--- config.mk ---
export PLATFORM = ihp-sg13g2
export DESIGN_NAME = proc_seq_ctrl
export DESIGN_NICKNAME = d
export VERILOG_FILES = /design/src/rtl/proc_seq_ctrl.sv
export SDC_FILE = /design/constraint.sdc
export NUM_CORES = 1
export LEC_CHECK = 0
export BUFFER_PORTS_ARGS = -buffer_cell sg13g2_buf_1
export CAP_MARGIN = 40
export CORE_ASPECT_RATIO = 0.7
export CORE_UTILIZATION = 47
export DETAILED_ROUTE_END_ITERATION = 8
export PLACE_DENSITY = 0.85
export SYNTH_ARGS = -nofsm -noshare
export SYNTH_HDL_FRONTEND = slang
export SYNTH_SLANG_ARGS = --single-unit
--- constraint.sdc ---
create_clock -name clk -period 1.2 [get_ports clk]
set_input_delay 0.36 -clock clk [delete_from_list [all_inputs] [get_ports clk]]
set_output_delay 0.36 -clock clk [all_outputs]
set_load 0.01 [all_outputs]
--- src/rtl/proc_seq_ctrl.sv ---
// Multicycle sequencer for the ARM-subset processor.
// Owns PC, instruction register, NZCV flags and the control FSM. Walks every instruction
// through FETCH/DECODE and then EXEC, MEM, WB or BRANCH, with handshaked instruction
// and data memory. All control outputs are decoded from the registered state only.
module proc_seq_ctrl #(
  parameter int unsigned ADDR_W  = 9,
  parameter int unsigned PC_STEP = 4,
  parameter int unsigned CNT_W   = 16
) (
  input  logic              clk,
  input  logic              rst,
  input  logic              start,
  output logic [ADDR_W-1:0] instr_addr,
  output logic              instr_req,
  input  logic              instr_ready,
  input  logic [31:0]       instr,
  output logic [31:0]       ir,
  input  logic [3:0]        alu_flags,
  output logic [3:0]        flags,
  input  logic [ADDR_W-1:0] branch_target,
  output logic              alu_src_imm,
  output logic [3:0]        alu_op,
  output logic              mem_req,
  output logic              mem_we,
  input  logic              mem_ready,
  output logic              wb_sel,
  output logic              reg_we,
  output logic [CNT_W-1:0]  instr_count,
  output logic              fault
);

  typedef enum logic [2:0] {
    StIdle,
    StFetch,
    StDecode,
    StExec,
    StMem,
    StWb,
    StBranch,
    StFault
  } state_e;

  localparam logic [1:0] OpDp     = 2'b00;
  localparam logic [1:0] OpLdSt   = 2'b01;
  localparam logic [1:0] OpBranch = 2'b10;
  localparam logic [3:0] AluAdd   = 4'b0100;

  state_e              state_q, state_d;
  logic [ADDR_W-1:0]   pc_q, pc_d;
  logic [31:0]         ir_q, ir_d;
  logic [3:0]          flags_q, flags_d;
  logic [CNT_W-1:0]    cnt_q, cnt_d;

  // Instruction fields of the latched word.
  logic [3:0] cond_field;
  logic [1:0] op_field;
  logic [3:0] opcode_field;
  logic       s_bit;
  logic       imm_bit;
  logic       is_compare;
  logic       is_load;
  logic       cond_ok;

  // ARM condition evaluation against the registered NZCV.
  function automatic logic cond_pass(input logic [3:0] cond, input logic [3:0] nzcv);
    logic n, z, c, v;
    {n, z, c, v} = nzcv;
    case (cond)
      4'b0000: return z;
      4'b0001: return !z;
      4'b0010: return c;
      4'b0011: return !c;
      4'b0100: return n;
      4'b0101: return !n;
      4'b0110: return v;
      4'b0111: return !v;
      4'b1000: return c && !z;
      4'b1001: return !c || z;
      4'b1010: return n == v;
      4'b1011: return n != v;
      4'b1100: return !z && (n == v);
      4'b1101: return z || (n != v);
      4'b1110: return 1'b1;
      default: return 1'b0;
    endcase
  endfunction

  assign cond_field   = ir_q[31:28];
  assign op_field     = ir_q[27:26];
  assign imm_bit      = ir_q[25];
  assign opcode_field = ir_q[24:21];
  assign s_bit        = ir_q[20];
  assign is_load      = ir_q[20];
  // TST/TEQ/CMP/CMN: opcodes 10xx set flags and never write a register.
  assign is_compare   = (opcode_field[3:2] == 2'b10);
  assign cond_ok      = cond_pass(cond_field, flags_q);

  // State register.
  always_ff @(posedge clk or negedge rst) begin
    if (!rst) begin
      state_q <= StIdle;
    end else begin
      state_q <= state_d;
    end
  end

  // Architectural registers: PC, IR, flags and retired count.
  always_ff @(posedge clk or negedge rst) begin
    if (!rst) begin
      pc_q    <= '0;
      ir_q    <= '0;
      flags_q <= '0;
      cnt_q   <= '0;
    end else begin
      pc_q    <= pc_d;
      ir_q    <= ir_d;
      flags_q <= flags_d;
      cnt_q   <= cnt_d;
    end
  end

  // Next-state and register update logic; retiring returns to FETCH only while start is high.
  always_comb begin
    state_e after_instr;
    state_d     = state_q;
    pc_d        = pc_q;
    ir_d        = ir_q;
    flags_d     = flags_q;
    cnt_d       = cnt_q;
    after_instr = start ? StFetch : StIdle;

    case (state_q)
      StIdle: begin
        if (start) begin
          state_d = StFetch;
        end
      end

      StFetch: begin
        if (instr_ready) begin
          ir_d    = instr;
          state_d = StDecode;
        end
      end

      StDecode: begin
        if (!cond_ok) begin
          // Skipped instruction: advance PC but do not count it as retired.
          pc_d    = pc_q + ADDR_W'(PC_STEP);
          state_d = after_instr;
        end else begin
          case (op_field)
            OpDp:     state_d = StExec;
            OpLdSt:   state_d = StMem;
            OpBranch: state_d = StBranch;
            default:  state_d = StFault;
          endcase
        end
      end

      StExec: begin
        if (s_bit || is_compare) begin
          flags_d = alu_flags;
        end
        if (is_compare) begin
          pc_d    = pc_q + ADDR_W'(PC_STEP);
          cnt_d   = cnt_q + CNT_W'(1);
          state_d = after_instr;
        end else begin
          state_d = StWb;
        end
      end

      StMem: begin
        if (mem_ready) begin
          if (is_load) begin
            state_d = StWb;
          end else begin
            pc_d    = pc_q + ADDR_W'(PC_STEP);
            cnt_d   = cnt_q + CNT_W'(1);
            state_d = after_instr;
          end
        end
      end

      StWb: begin
        pc_d    = pc_q + ADDR_W'(PC_STEP);
        cnt_d   = cnt_q + CNT_W'(1);
        state_d = after_instr;
      end

      StBranch: begin
        pc_d    = branch_target;
        cnt_d   = cnt_q + CNT_W'(1);
        state_d = after_instr;
      end

      StFault: begin
        // Trapped until reset.
        state_d = StFault;
      end

      default: begin
        state_d = StIdle;
      end
    endcase
  end

  // Moore control outputs decoded from the current state and latched IR.
  always_comb begin
    instr_req   = 1'b0;
    mem_req     = 1'b0;
    mem_we      = 1'b0;
    reg_we      = 1'b0;
    wb_sel      = 1'b0;
    alu_src_imm = 1'b0;
    alu_op      = 4'b0000;
    fault       = 1'b0;

    case (state_q)
      StFetch: begin
        instr_req = 1'b1;
      end
      StExec: begin
        alu_src_imm = imm_bit;
        alu_op      = opcode_field;
      end
      StMem: begin
        mem_req     = 1'b1;
        mem_we      = !is_load;
        alu_src_imm = 1'b1;
        alu_op      = AluAdd;
      end
      StWb: begin
        reg_we = 1'b1;
        wb_sel = (op_field == OpLdSt);
      end
      StFault: begin
        fault = 1'b1;
      end
      default: begin
      end
    endcase
  end

  assign instr_addr  = pc_q;
  assign ir          = ir_q;
  assign flags       = flags_q;
  assign instr_count = cnt_q;

endmodule

* After elaboration in Yosys (flattened, before gate mapping)
Cells that the tools add are included.
** Storage, ports and cells
- RAM bits :: 0
- Logic and storage cells :: 87
- Bits in registers :: 64
- Bits in latches :: 0
- Bits in read-only memories :: 0
- Memories kept :: 0
** Cells by class
- Shifts and indexed selects :: 0
- Muxes and demuxes :: 27
- Div/mod/pow operators :: 0
- Reduce and logical (&&, ||, !) cells :: 21
- Order comparisons :: 0
- Multipliers :: 0
- Bitwise logic cells :: 0
- $add $sub $neg :: 2
- Eq/ne operators :: 32
** Operators with widths (count)
- $mux W16 :: 3
- $pmux W16 S3 :: 1
- $pmux W9 S5 :: 1
- $mux W9 :: 4
- $eq A4 B4 Y1 const B :: 7
- $pmux W3 S7 :: 1
- $mux W3 :: 6
- $add A16 B1 Y16 const B :: 1
- $eq A4 B3 Y1 const B :: 4
- $pmux W1 S15 :: 1
- $eq A3 B3 Y1 const B :: 4
- $ne A2 B2 Y1 const B :: 6
- $add A9 B3 Y9 const B :: 1
- $pmux W3 S3 :: 1
- $eq A4 B2 Y1 const B :: 2
- $pmux W4 S2 :: 1
- $mux W1 :: 7
- $eq A3 B2 Y1 const B :: 2
- $logic_not A1 Y1 :: 5
- $reduce_and A5 Y1 :: 1
- $reduce_bool A5 Y1 :: 1
- $eq A2 B2 Y1 const B :: 2
- $eq A4 B1 Y1 const B :: 1
- $logic_not A4 Y1 :: 1
- 14 further kinds :: 18

* Longest topological paths before layout
Gate-level depths: netlist of run 1.
- Word-level depth :: 5
- Mapped depth :: 9

* Worst setup path before layout of run 1
OpenSTA, ideal clock, no wires.
- Kind :: input to register
- From :: input port mem_ready
- To :: register cnt_q[10], in the netlist instr_count[10]
- Arrival time :: 1.110 ns
- Cell stages on the path :: 7
- Path slack :: -0.034 ns
- Path through :: o21ai_1 -> a21oi_1 -> nand3_1 -> buf_4 -> nor3_2 -> nand2_2 -> xnor2_1
** On the way
- Cells in the longest elaborated chain, start to end :: 2
** Ends and longest elaborated chain
- from (decl) :: line 25 : input logic mem_ready,
- $ne A2 B2 Y1 (no line)
- $reduce_and A4 Y1 (no line)
- to (signal assigned) :: line 118 : cnt_q <= cnt_d;
- to (decl) :: line 52 : logic [CNT_W-1:0] cnt_q, cnt_d;
Every way passes these cells.
A chain may end at the register's enable or synchronous reset.

* Worst setup path after layout of run 1
- From :: register state_q[2]
- To :: output port alu_src_imm
** On the way
- Cells in the longest elaborated chain, start to end :: 2
- Elaborated cells on any way between the ends :: 3
- Those cells by class :: eq/ne: 2; mux: 1
** Ends and longest elaborated chain
- from (decl) :: line 48 : state_e state_q, state_d;
- from (signal assigned) :: line 101 : state_q <= StIdle;
- from (signal assigned) :: line 103 : state_q <= state_d;
- $eq A3 B3 Y1 / $eq A3 B2 Y1 (equally long branches) :: line 220 : case (state_q)
- $pmux W1 S2 * :: line 220
- to (decl) :: line 21 : output logic alu_src_imm,
Mark *: on every way between the ends. The rest lies on a longest branch, timed or not.

==> results.json, run 1 <==
{
  "critPathBufInv": 3,
  "wl_metal2_um": 7540,
  "start_util": 0.490,
  "cp.depth": 5,
  "min_period_over_period": 1.14,
  "synth_ff_type": "dfrbpq_1",
  "drv_cap": 0,
  "row_count": 24,
  "vias": 3029,
  "h-tree-depth": 4,
  "area_growth_pct": 39.4,
  "drv_fanout": 1,
  "violations": "max-fanout violations, negative setup slack",
  "r2r_setup_slack_ns": -0.14,
  "drt-pass1-iter-count": 4,
  "cts_tree": "done",
  "finClkSkew_ns": 0.00875,
  "grt_max_degree": 17,
  "wl_um": 14000,
  "avgRoutedWirePerCell_um": 26.4,
  "synthTopCellsByArea": "dfrbpq_1, mux2_1, xnor2_1",
  "postPlaceCellArea_sq_um": 7370,
  "clock_sinks": 64,
  "crit_chain": "buf_8 > nor2_2 > buf_2 > a21o_1 > buf_2",
  "path_clk_slew_ns": 0.03,
  "cp.arrival_ns": 1.00,
  "cts_root_buf": "buf_4",
  "vdd_drop_max_mv": 42.8,
  "final_hold_viol_count": 0,
  "r2r_start": "state_q[0]$_DFFE_PN0P_",
  "syn_nets": 363,
  "io_buffers": 121,
  "grtUsageTotal": 0.0866,
  "drive_above_1_share": 0.209,
  "core_area_sq_um": 12200,
  "gp_congestion": 0.542,
  "critPathKind": "reg2out",
  "p_leak_nw": 303,
  "required_ns": 0.84,
  "synth.most_common_cell": "dfrbpq_1",
  "first_global_vias": 3078,
  "synthMuxAreaShare": 0.137,
  "crit_path_frequent_cell": "buf_2",
  "n_tap_cell": 0,
  "tightestPinTransition_ns": 0.276,
  "antenna_found_initial": 0,
  "power_density_nw_per_um2": 1320,
  "fin_area_sq_um": 8330,
  "status": "complete, but fails checks",
  "r2r-end": "instr_count[7]$_DFFE_PN0P_",
  "crit_path_end_kind": "output pin",
  "wl_metal3_um": 6130,
  "synthSimpleGateAreaFrac": 0.196,
  "overflow": 0,
  "seq_area_frac_synth": 0.525,
  "drt_iter0_markers": 164,
  "diodes": 0,
  "ys_types": 33,
  "cpPeakStageDelay_ns": 0.21,
  "drv_slew": 0,
  "setup_viol": 40,
  "worstSkewPairLatency_ns": 0.34,
  "syn_avg_cell_area_sq_um": 19.1,
  "synth_cells": 313,
  "synth_xor_area_frac": 0.0510,
  "max-slew-margin-rel": 0.890,
  "path_delay_family": "buffers and inverters",
  "drc_errors": 0,
  "yosys-top-cells-count": "dfrbpq_1, mux2_1, nor2_1, nand3_1, nand2_1",
  "synth_compound_area_frac": 0.0562,
  "ios": 122,
  "hold_buffers": 0,
  "synthesis.area_sq_um": 5970,
  "ys_ff_latch": 64,
  "crit_fanout": 4,
  "fin_crit_ns": 1.36,
  "startpoint": "state_q[2]$_DFFE_PN0P_",
  "synth_comb_area_leader": "simple AND/OR/NAND/NOR gates",
  "netlist.area_leader.share": 0.525,
  "slowest_stage": "dfrbpq_2",
  "top_layer": "Metal4",
  "cp-start-kind": "flip-flop",
  "dp_hpwl_um": 10600,
  "cts_buffer_depth": 2,
  "worstSetupEndpoint": "alu_src_imm",
  "hold_slack_ns": 0.176,
  "min_path_type": "in2reg",
  "grt_pass1_wl_um": 21100,
  "max_clock_freq_mhz": 734,
  "synth_top_cell_by_area": "dfrbpq_1",
  "die_h_um": 129,
  "vias_per_cell": 5.69,
  "ys_warn_count": 1,
  "die_w_um": 170,
  "rsz0062_at_grt": "yes",
  "ant_nets": 0,
  "numCtsBuffers": 17,
  "r2r.worst_path.cells": 10,
  "fin_nets": 584,
  "setup_slack_ns": -0.162,
  "die_area_sq_um": 22000,
  "metal4_length_um": 372
}
through the flow:
| step | utilization | setup TNS, ns | setup slack [ns] | total power (W) | std cells |
|---|---|---|---|---|---|
| after CTS | 0.664 | -1.85 | -0.156 | 0.0106 | 522 |
| after global placement | 0.604 | -1.31 | -0.121 | 0.00821 | 485 |
| after detailed placement | 0.605 | -4.24 | -0.279 | 0.00836 | 486 |
| final | 0.683 | -3.21 | -0.162 | 0.0110 | 532 |
| after floorplan | - | 0 | 0.000835 | 0.00688 | 313 |
| after global routing | 0.683 | -6.58 | -0.245 | 0.0116 | 532 |
timing repair:
| item | 4_1_cts | 5_1_grt |
|---|---|---|
| pin swaps | 21 | 19 |
| cloned | 0 | 0 |
| setup buffers | 19 | 11 |
| resized for setup | 52 | 31 |
| setup endpoints to repair | 34 | 54 |
worst min-delay path: cells and delay by family:
kind | cells | cell delay, ns
simple gates | 1 | 0.03
buf+inv | 1 | 0.05
compound gates | 1 | 0.03
power breakdown:
part	internal, W	total (W)	switching [W]
sequential	0.00411	0.00452	0.000405
combinational	0.00273	0.00493	0.00220
clock	0.00100	0.00158	0.000572
kinds of logic after synthesis:
group                     Yosys count
and+or+nand+nor                   125
DFF                                64
muxes                              45
AOI/OAI and AO/OA                  34
buffers and inverters              24
xor gates and xnor gates           21
placed cells by master, fill, tap and decap left out, types with 4 or more instances in the layout:
master,netlist,final
mux2_1,44,44
and2_1,13,11
nand2_2,1,6
nor2b_1,5,5
buf_2,8,30
dfrbpq_2,0,6
buf_4,3,7
dfrbpq_1,64,58
a22oi_1,4,4
buf_1,4,165
nor2_2,0,5
inv_1,8,5
nor3_1,15,7
nand2b_1,8,8
nand4_1,5,5
a21oi_1,10,7
nor2_1,22,17
nand3b_1,7,7
buf_8,1,32
a21o_1,4,4
xnor2_1,14,14
xor2_1,7,7
nor3_2,1,9
nand3_1,19,19
nor4_2,3,4
nand2_1,18,13
o21ai_1,15,15
cell type report:
cell class                 count  area [sq um]
clock buffer                  17           392
sequential                    64          3150
multi-input combinational    225          2750
fill                         584          3870
inverter                       8          56.2
timing repair buffer         218          1980
metal layers:
metal | up-vias | global-route usage
Metal1 | 1583 | -
Metal2 | 1378 | 0.223
Metal3 | 68 | 0.135
Metal5 | - | 0
Metal4 | 0 | 0
how the worst min path moves through the flow:
stage,from,end,slack (ns),cells past startpoint
final,instr[28],ir[28]$_DFFE_PN0P_,0.18,3
after detailed placement,instr_count[14]$_DFFE_PN0P_,instr_count[14]$_DFFE_PN0P_,0.28,1
after floorplan,instr_count[15]$_DFFE_PN0P_,instr_count[15]$_DFFE_PN0P_,0.29,1
after global routing,instr[28],ir[28]$_DFFE_PN0P_,0.15,3
after CTS,instr[28],ir[28]$_DFFE_PN0P_,0.17,3
after global placement,instr_count[15]$_DFFE_PN0P_,instr_count[15]$_DFFE_PN0P_,0.27,1
state kept, by name, indices dropped and copies added, names as in the netlist:
name         count
ir              32
instr_count     16
instr_addr       9
flags            4
state_q          3
Note: power is estimated with default switching activity, not from simulation.
==> run 2: changes to the inputs <==
--- a/config.mk
+++ b/config.mk
@@ -7,10 +7,10 @@
 export LEC_CHECK = 0
 export BUFFER_PORTS_ARGS = -buffer_cell sg13g2_buf_1
 export CAP_MARGIN = 40
-export CORE_ASPECT_RATIO = 0.7
 export CORE_UTILIZATION = 47
 export DETAILED_ROUTE_END_ITERATION = 8
 export PLACE_DENSITY = 0.85
+export SKIP_CTS_REPAIR_TIMING = 1
 export SYNTH_ARGS = -nofsm -noshare
 export SYNTH_HDL_FRONTEND = slang
 export SYNTH_SLANG_ARGS = --single-unit
==> run 2 against run 1 <==
  * The flow still finishes with violations (max-fanout violations, negative setup slack)
  * First-iteration DRC count down 12%
  * Cell count shrank 1.7%
  * Critical path depth decreased by 1
  * Hold slack improved by 0.021 ns
  * Sequential share of layout area up 0.41 points
  * Flip-flop and latch count unchanged
  * Critical path type unchanged
  * Largest cell class unchanged
==> results.json, run 2 (synthesis results as in run 1) <==
{
  "status": "complete, but fails checks",
  "violations": "max-fanout violations, negative setup slack",
  "min_period_over_period": 1.13,
  "p_leak_nw": 326,
  "grt_pass1_wl_um": 20100,
  "drive_above_1_share": 0.199,
  "first_global_vias": 2997,
  "die_w_um": 148,
  "drc_errors": 0,
  "final_cell_mix": "buf_1, dfrbpq_1, mux2_1",
  "cpPeakStageDelay_ns": 0.22,
  "startpoint": "state_q[1]$_DFFE_PN0P_",
  "wl_metal3_um": 6120,
  "final_hold_viol_count": 0,
  "cp.depth": 4,
  "io_buffers": 121,
  "core_area_sq_um": 12300,
  "row_count": 29,
  "required_ns": 0.84,
  "finClkSkew_ns": 0.00431,
  "setup_slack_ns": -0.161,
  "area_growth_pct": 37.9,
  "drv_fanout": 1,
  "r2r_setup_slack_ns": -0.12,
  "grt_max_degree": 17,
  "min_from": "instr[28]",
  "antenna_found_initial": 0,
  "fin_area_sq_um": 8240,
  "die_area_sq_um": 21800,
  "rsz0062_at_grt": "yes",
  "cp.arrival_ns": 1.00,
  "ios": 122,
  "diodes": 0,
  "fin_crit_ns": 1.36,
  "clock_sinks": 64,
  "vdd_drop_max_mv": 15.7,
  "start_util": 0.485,
  "setup_viol": 35,
  "min_path_type": "in2reg",
  "vias": 3023,
  "worstSetupEndpoint": "alu_op[2]",
  "overflow": 0,
  "grtUsageTotal": 0.0827,
  "max_clock_freq_mhz": 735,
  "finalPower_w": 0.0109,
  "r2r.worst_path.cells": 10,
  "vias_per_cell": 5.78,
  "fillers": 545,
  "gp_congestion": 0.599,
  "critPathKind": "reg2out",
  "n_tap_cell": 0,
  "die_h_um": 148,
  "tightestPinTransition_ns": 0.241,
  "drt_iter0_markers": 145,
  "wl_um": 13500,
  "cts_root_buf": "buf_4",
  "layout_commonest_cell": "buf_1",
  "cp-start-kind": "flip-flop",
  "r2r_start": "state_q[0]$_DFFE_PN0P_",
  "postPlaceCellArea_sq_um": 7260,
  "drt-pass1-iter-count": 4,
  "crit_path_end_kind": "output pin",
  "h-tree-depth": 4,
  "path_clk_slew_ns": 0.03,
  "slowest_stage": "dfrbpq_2",
  "power_density_nw_per_um2": 1330,
  "metal4_length_um": 433,
  "numCtsBuffers": 17,
  "cts_tree": "done",
  "worstSkewPairLatency_ns": 0.32,
  "drv_slew": 0,
  "crit_fanout": 7,
  "wl_metal2_um": 6920,
  "avgRoutedWirePerCell_um": 25.7,
  "ant_nets": 0,
  "max-slew-margin-rel": 0.904,
  "critPathBufInv": 1,
  "cts_buffer_depth": 2,
  "dp_hpwl_um": 10300,
  "r2r-end": "instr_count[10]$_DFFE_PN0P_",
  "drv_cap": 0,
  "crit_chain": "nand2_2 > nor2_2 > a21o_1 > buf_2",
  "largest_reg_flops": 32,
  "path_delay_family": "simple AND/OR/NAND/NOR gates",
  "fin_nets": 575
}
run 2: cell types whose count changed in the layout (fill, tap and decap cells not counted), sizes merged:
cell  change
buf       -9
run 2: power by group:
part,switching [W],internal [W]
logic,0.00212,0.00268
clock network,0.000564,0.00100
registers,0.000443,0.00411
total,0.00313,0.00779
run 2: worst min-delay path by stage:
stage                                   to  slack, ns  cells after the start
5_1_grt                 ir[28]$_DFFE_PN0P_       0.18                      3
3_3_place_gp   instr_count[15]$_DFFE_PN0P_       0.27                      1
3_5_place_dp    instr_count[5]$_DFFE_PN0P_       0.28                      1
2_1_floorplan  instr_count[15]$_DFFE_PN0P_       0.29                      1
6_report                ir[28]$_DFFE_PN0P_       0.20                      3
4_1_cts                 ir[28]$_DFFE_PN0P_       0.18                      3
run 2: worst min-delay path: stages:
cell and delay (ns):
buf_1 0.05, nand2_1 0.03, o21ai_1 0.04
run 2: layout make-up:
type	instances	area, sq um	area share
Clock buffer	17	392	0.0476
Inverter	8	63.5	0.00771
Timing Repair Buffer	209	1890	0.230
Multi-Input combinational cell	225	2740	0.333
Sequential cell	64	3150	0.382
run 2: metrics by stage:
step	setup WS [ns]	hold slack [ns]	TNS (ns)	util	std cells
final	-0.161	0.197	-2.74	0.669	523
after global routing	-0.237	0.181	-5.38	0.669	523
after CTS	-0.373	0.180	-4.01	0.621	493
after detailed placement	-0.163	0.283	-2.53	0.589	476
after global placement	-0.115	0.272	-1.48	0.589	476
after floorplan	0.000835	0.285	0	-	313
run 2: per-layer routing:
metal   up-vias  share of wire  GRT usage
Metal1     1565              -          -
Metal2     1371           0.51      0.202
Metal3       87           0.45      0.134
Metal4        0          0.032    0.00211
Metal5        -              0          0
==> run 3: changes to the inputs <==
--- a/config.mk
+++ b/config.mk
@@ -14,3 +14,4 @@
 export SYNTH_ARGS = -nofsm -noshare
 export SYNTH_HDL_FRONTEND = slang
 export SYNTH_SLANG_ARGS = --single-unit
+export TNS_END_PERCENT = 5
==> run 3 against run 2 <==
  * The flow still finishes with violations (max-fanout violations, negative setup slack)
  * Largest power group is now registers
  * First-iteration DRC count increased by 67%
  * Combinational power fell by 10%
  * Clock power is essentially flat
  * Critical path type unchanged
  * Global-route usage fell by 0.083 points
  * Fmax fell by 2.5%
  * Hold slack got worse by 0.0024 ns
  * Highest routed layer unchanged
  * Cell count down 1.9%
  * Critical path depth is 1 higher
  * Worst setup slack worse by 0.035 ns
==> results.json, run 3 (synthesis results as in run 1) <==
{
  "status": "complete, but fails checks",
  "violations": "max-fanout violations, negative setup slack",
  "crit_chain": "buf_8 > inv_8 > buf_8 > nor4_2 > buf_2",
  "switching_share": 0.291,
  "cp.arrival_ns": 1.04,
  "drt_iter0_markers": 242,
  "vias_per_cell": 5.63,
  "p_seq_frac": 0.436,
  "cp-start-kind": "flip-flop",
  "grtUsageTotal": 0.0819,
  "min_period_over_period": 1.16,
  "grt_max_degree": 17,
  "comb_power_share": 0.413,
  "gp_congestion": 0.575,
  "fin_area_sq_um": 8100,
  "final_hold_viol_count": 0,
  "start_util": 0.485,
  "drive_above_1_share": 0.177,
  "avgRoutedWirePerCell_um": 26.2,
  "drv_fanout": 1,
  "dp_hpwl_um": 10500,
  "cts_buffer_depth": 2,
  "largest_reg_flops": 32,
  "crit_path_end_kind": "output pin",
  "worstSkewPairLatency_ns": 0.33,
  "clockPowerShare": 0.151,
  "core_area_sq_um": 12300,
  "setup_viol": 31,
  "cts_root_buf": "buf_4",
  "tightestPinTransition_ns": 0.229,
  "n_tap_cell": 0,
  "path_clk_slew_ns": 0.03,
  "drc_errors": 0,
  "fin_cells": 513,
  "max_clock_freq_mhz": 716,
  "crit_path_frequent_cell": "buf_8",
  "setup_slack_ns": -0.196,
  "die_area_sq_um": 21800,
  "rsz0062_at_grt": "yes",
  "row_count": 29,
  "max-slew-margin-rel": 0.909,
  "dp_cells": 482,
  "drv_cap": 0,
  "vdd_drop_max_mv": 18.8,
  "grt_pass1_wl_um": 20000,
  "p_sw_w": 0.00304,
  "overflow": 0,
  "postPlaceCellArea_sq_um": 7350,
  "fin_crit_ns": 1.40,
  "clock_sinks": 64,
  "fin_nets": 565,
  "hold_slack_ns": 0.194,
  "ios": 122,
  "power_density_nw_per_um2": 1290,
  "cpPeakStageDelay_ns": 0.23,
  "finClkSkew_ns": 0.00794,
  "crit_fanout": 6,
  "h-tree-depth": 4,
  "min_path_type": "in2reg",
  "layout_commonest_cell": "buf_1",
  "slowest_stage": "dfrbpq_2",
  "path_delay_family": "buffers and inverters",
  "required_ns": 0.84,
  "dp_slack_ns": -0.180,
  "numCtsBuffers": 17,
  "vias": 2887,
  "area_growth_pct": 35.5,
  "die_h_um": 148,
  "antenna_found_initial": 0,
  "p_leak_nw": 331,
  "critPathBufInv": 4,
  "cts_tree": "done",
  "first_global_vias": 3030,
  "critPathKind": "reg2out",
  "io_buffers": 121,
  "wl_um": 13400,
  "die_w_um": 148,
  "p_int_w": 0.00738,
  "final_cell_mix": "buf_1, dfrbpq_1, mux2_1",
  "drv_slew": 0,
  "ant_nets": 0,
  "drt-pass1-iter-count": 4,
  "diodes": 0
}
[run 3: worst register-to-register path: cells and delay by family (launching register included)]
kind | cells | stage delay, ns
flops | 1 | 0.22
compound gates | 1 | 0.15
simple gates | 4 | 0.59
buf+inv | 3 | 0.27
[run 3: final cells by class]
class	instances	area [sq um]
fill	565	4220
sequential	64	3150
multi-input combinational	225	2720
timing repair buffer	199	1780
clock buffer	17	392
inverter	8	61.7
[run 3: layer usage]
layer,wire (um),global-route usage,share of wire
Metal5,0,0,0
Metal3,5690,0.127,0.42
Metal2,7360,0.209,0.55
Metal4,395,0.00148,0.029
[run 3: worst paths after layout]
check / end / slack (ns) / cells past startpoint / start
setup / recovery: wb_sel / -0.20 / 5 / state_q[0]$_DFFE_PN0P_
hold reg to reg: instr_count[15]$_DFFE_PN0P_ / 0.29 / 1 / instr_count[15]$_DFFE_PN0P_
hold / removal: ir[30]$_DFFE_PN0P_ / 0.19 / 3 / instr[30]
max in group asynchronous: ir[16]$_DFFE_PN0P_ / 0.56 / 3 / rst
setup reg to reg: instr_addr[3]$_DFFE_PN0P_ / -0.16 / 8 / state_q[2]$_DFFE_PN0P_
min in group asynchronous: instr_count[3]$_DFFE_PN0P_ / 0.36 / 2 / rst
[run 3: through the flow]
stage	setup TNS (ns)	util	total power, W
CTS	-4.72	0.629	0.00991
finish	-2.62	0.658	0.0104
detailed placement	-3.06	0.597	0.00832
global route	-5.56	0.658	0.0110
global placement	-1.68	0.597	0.00813
floorplan	-0.0125	-	0.00688
[run 3: power groups by stage]
stage	registers, W	logic, W	clock network [W]
detailed placement	0.00454	0.00377	0
global placement	0.00451	0.00362	0
floorplan	0.00467	0.00221	0
CTS	0.00453	0.00379	0.00160
global route	0.00463	0.00468	0.00169
finish	0.00455	0.00430	0.00157
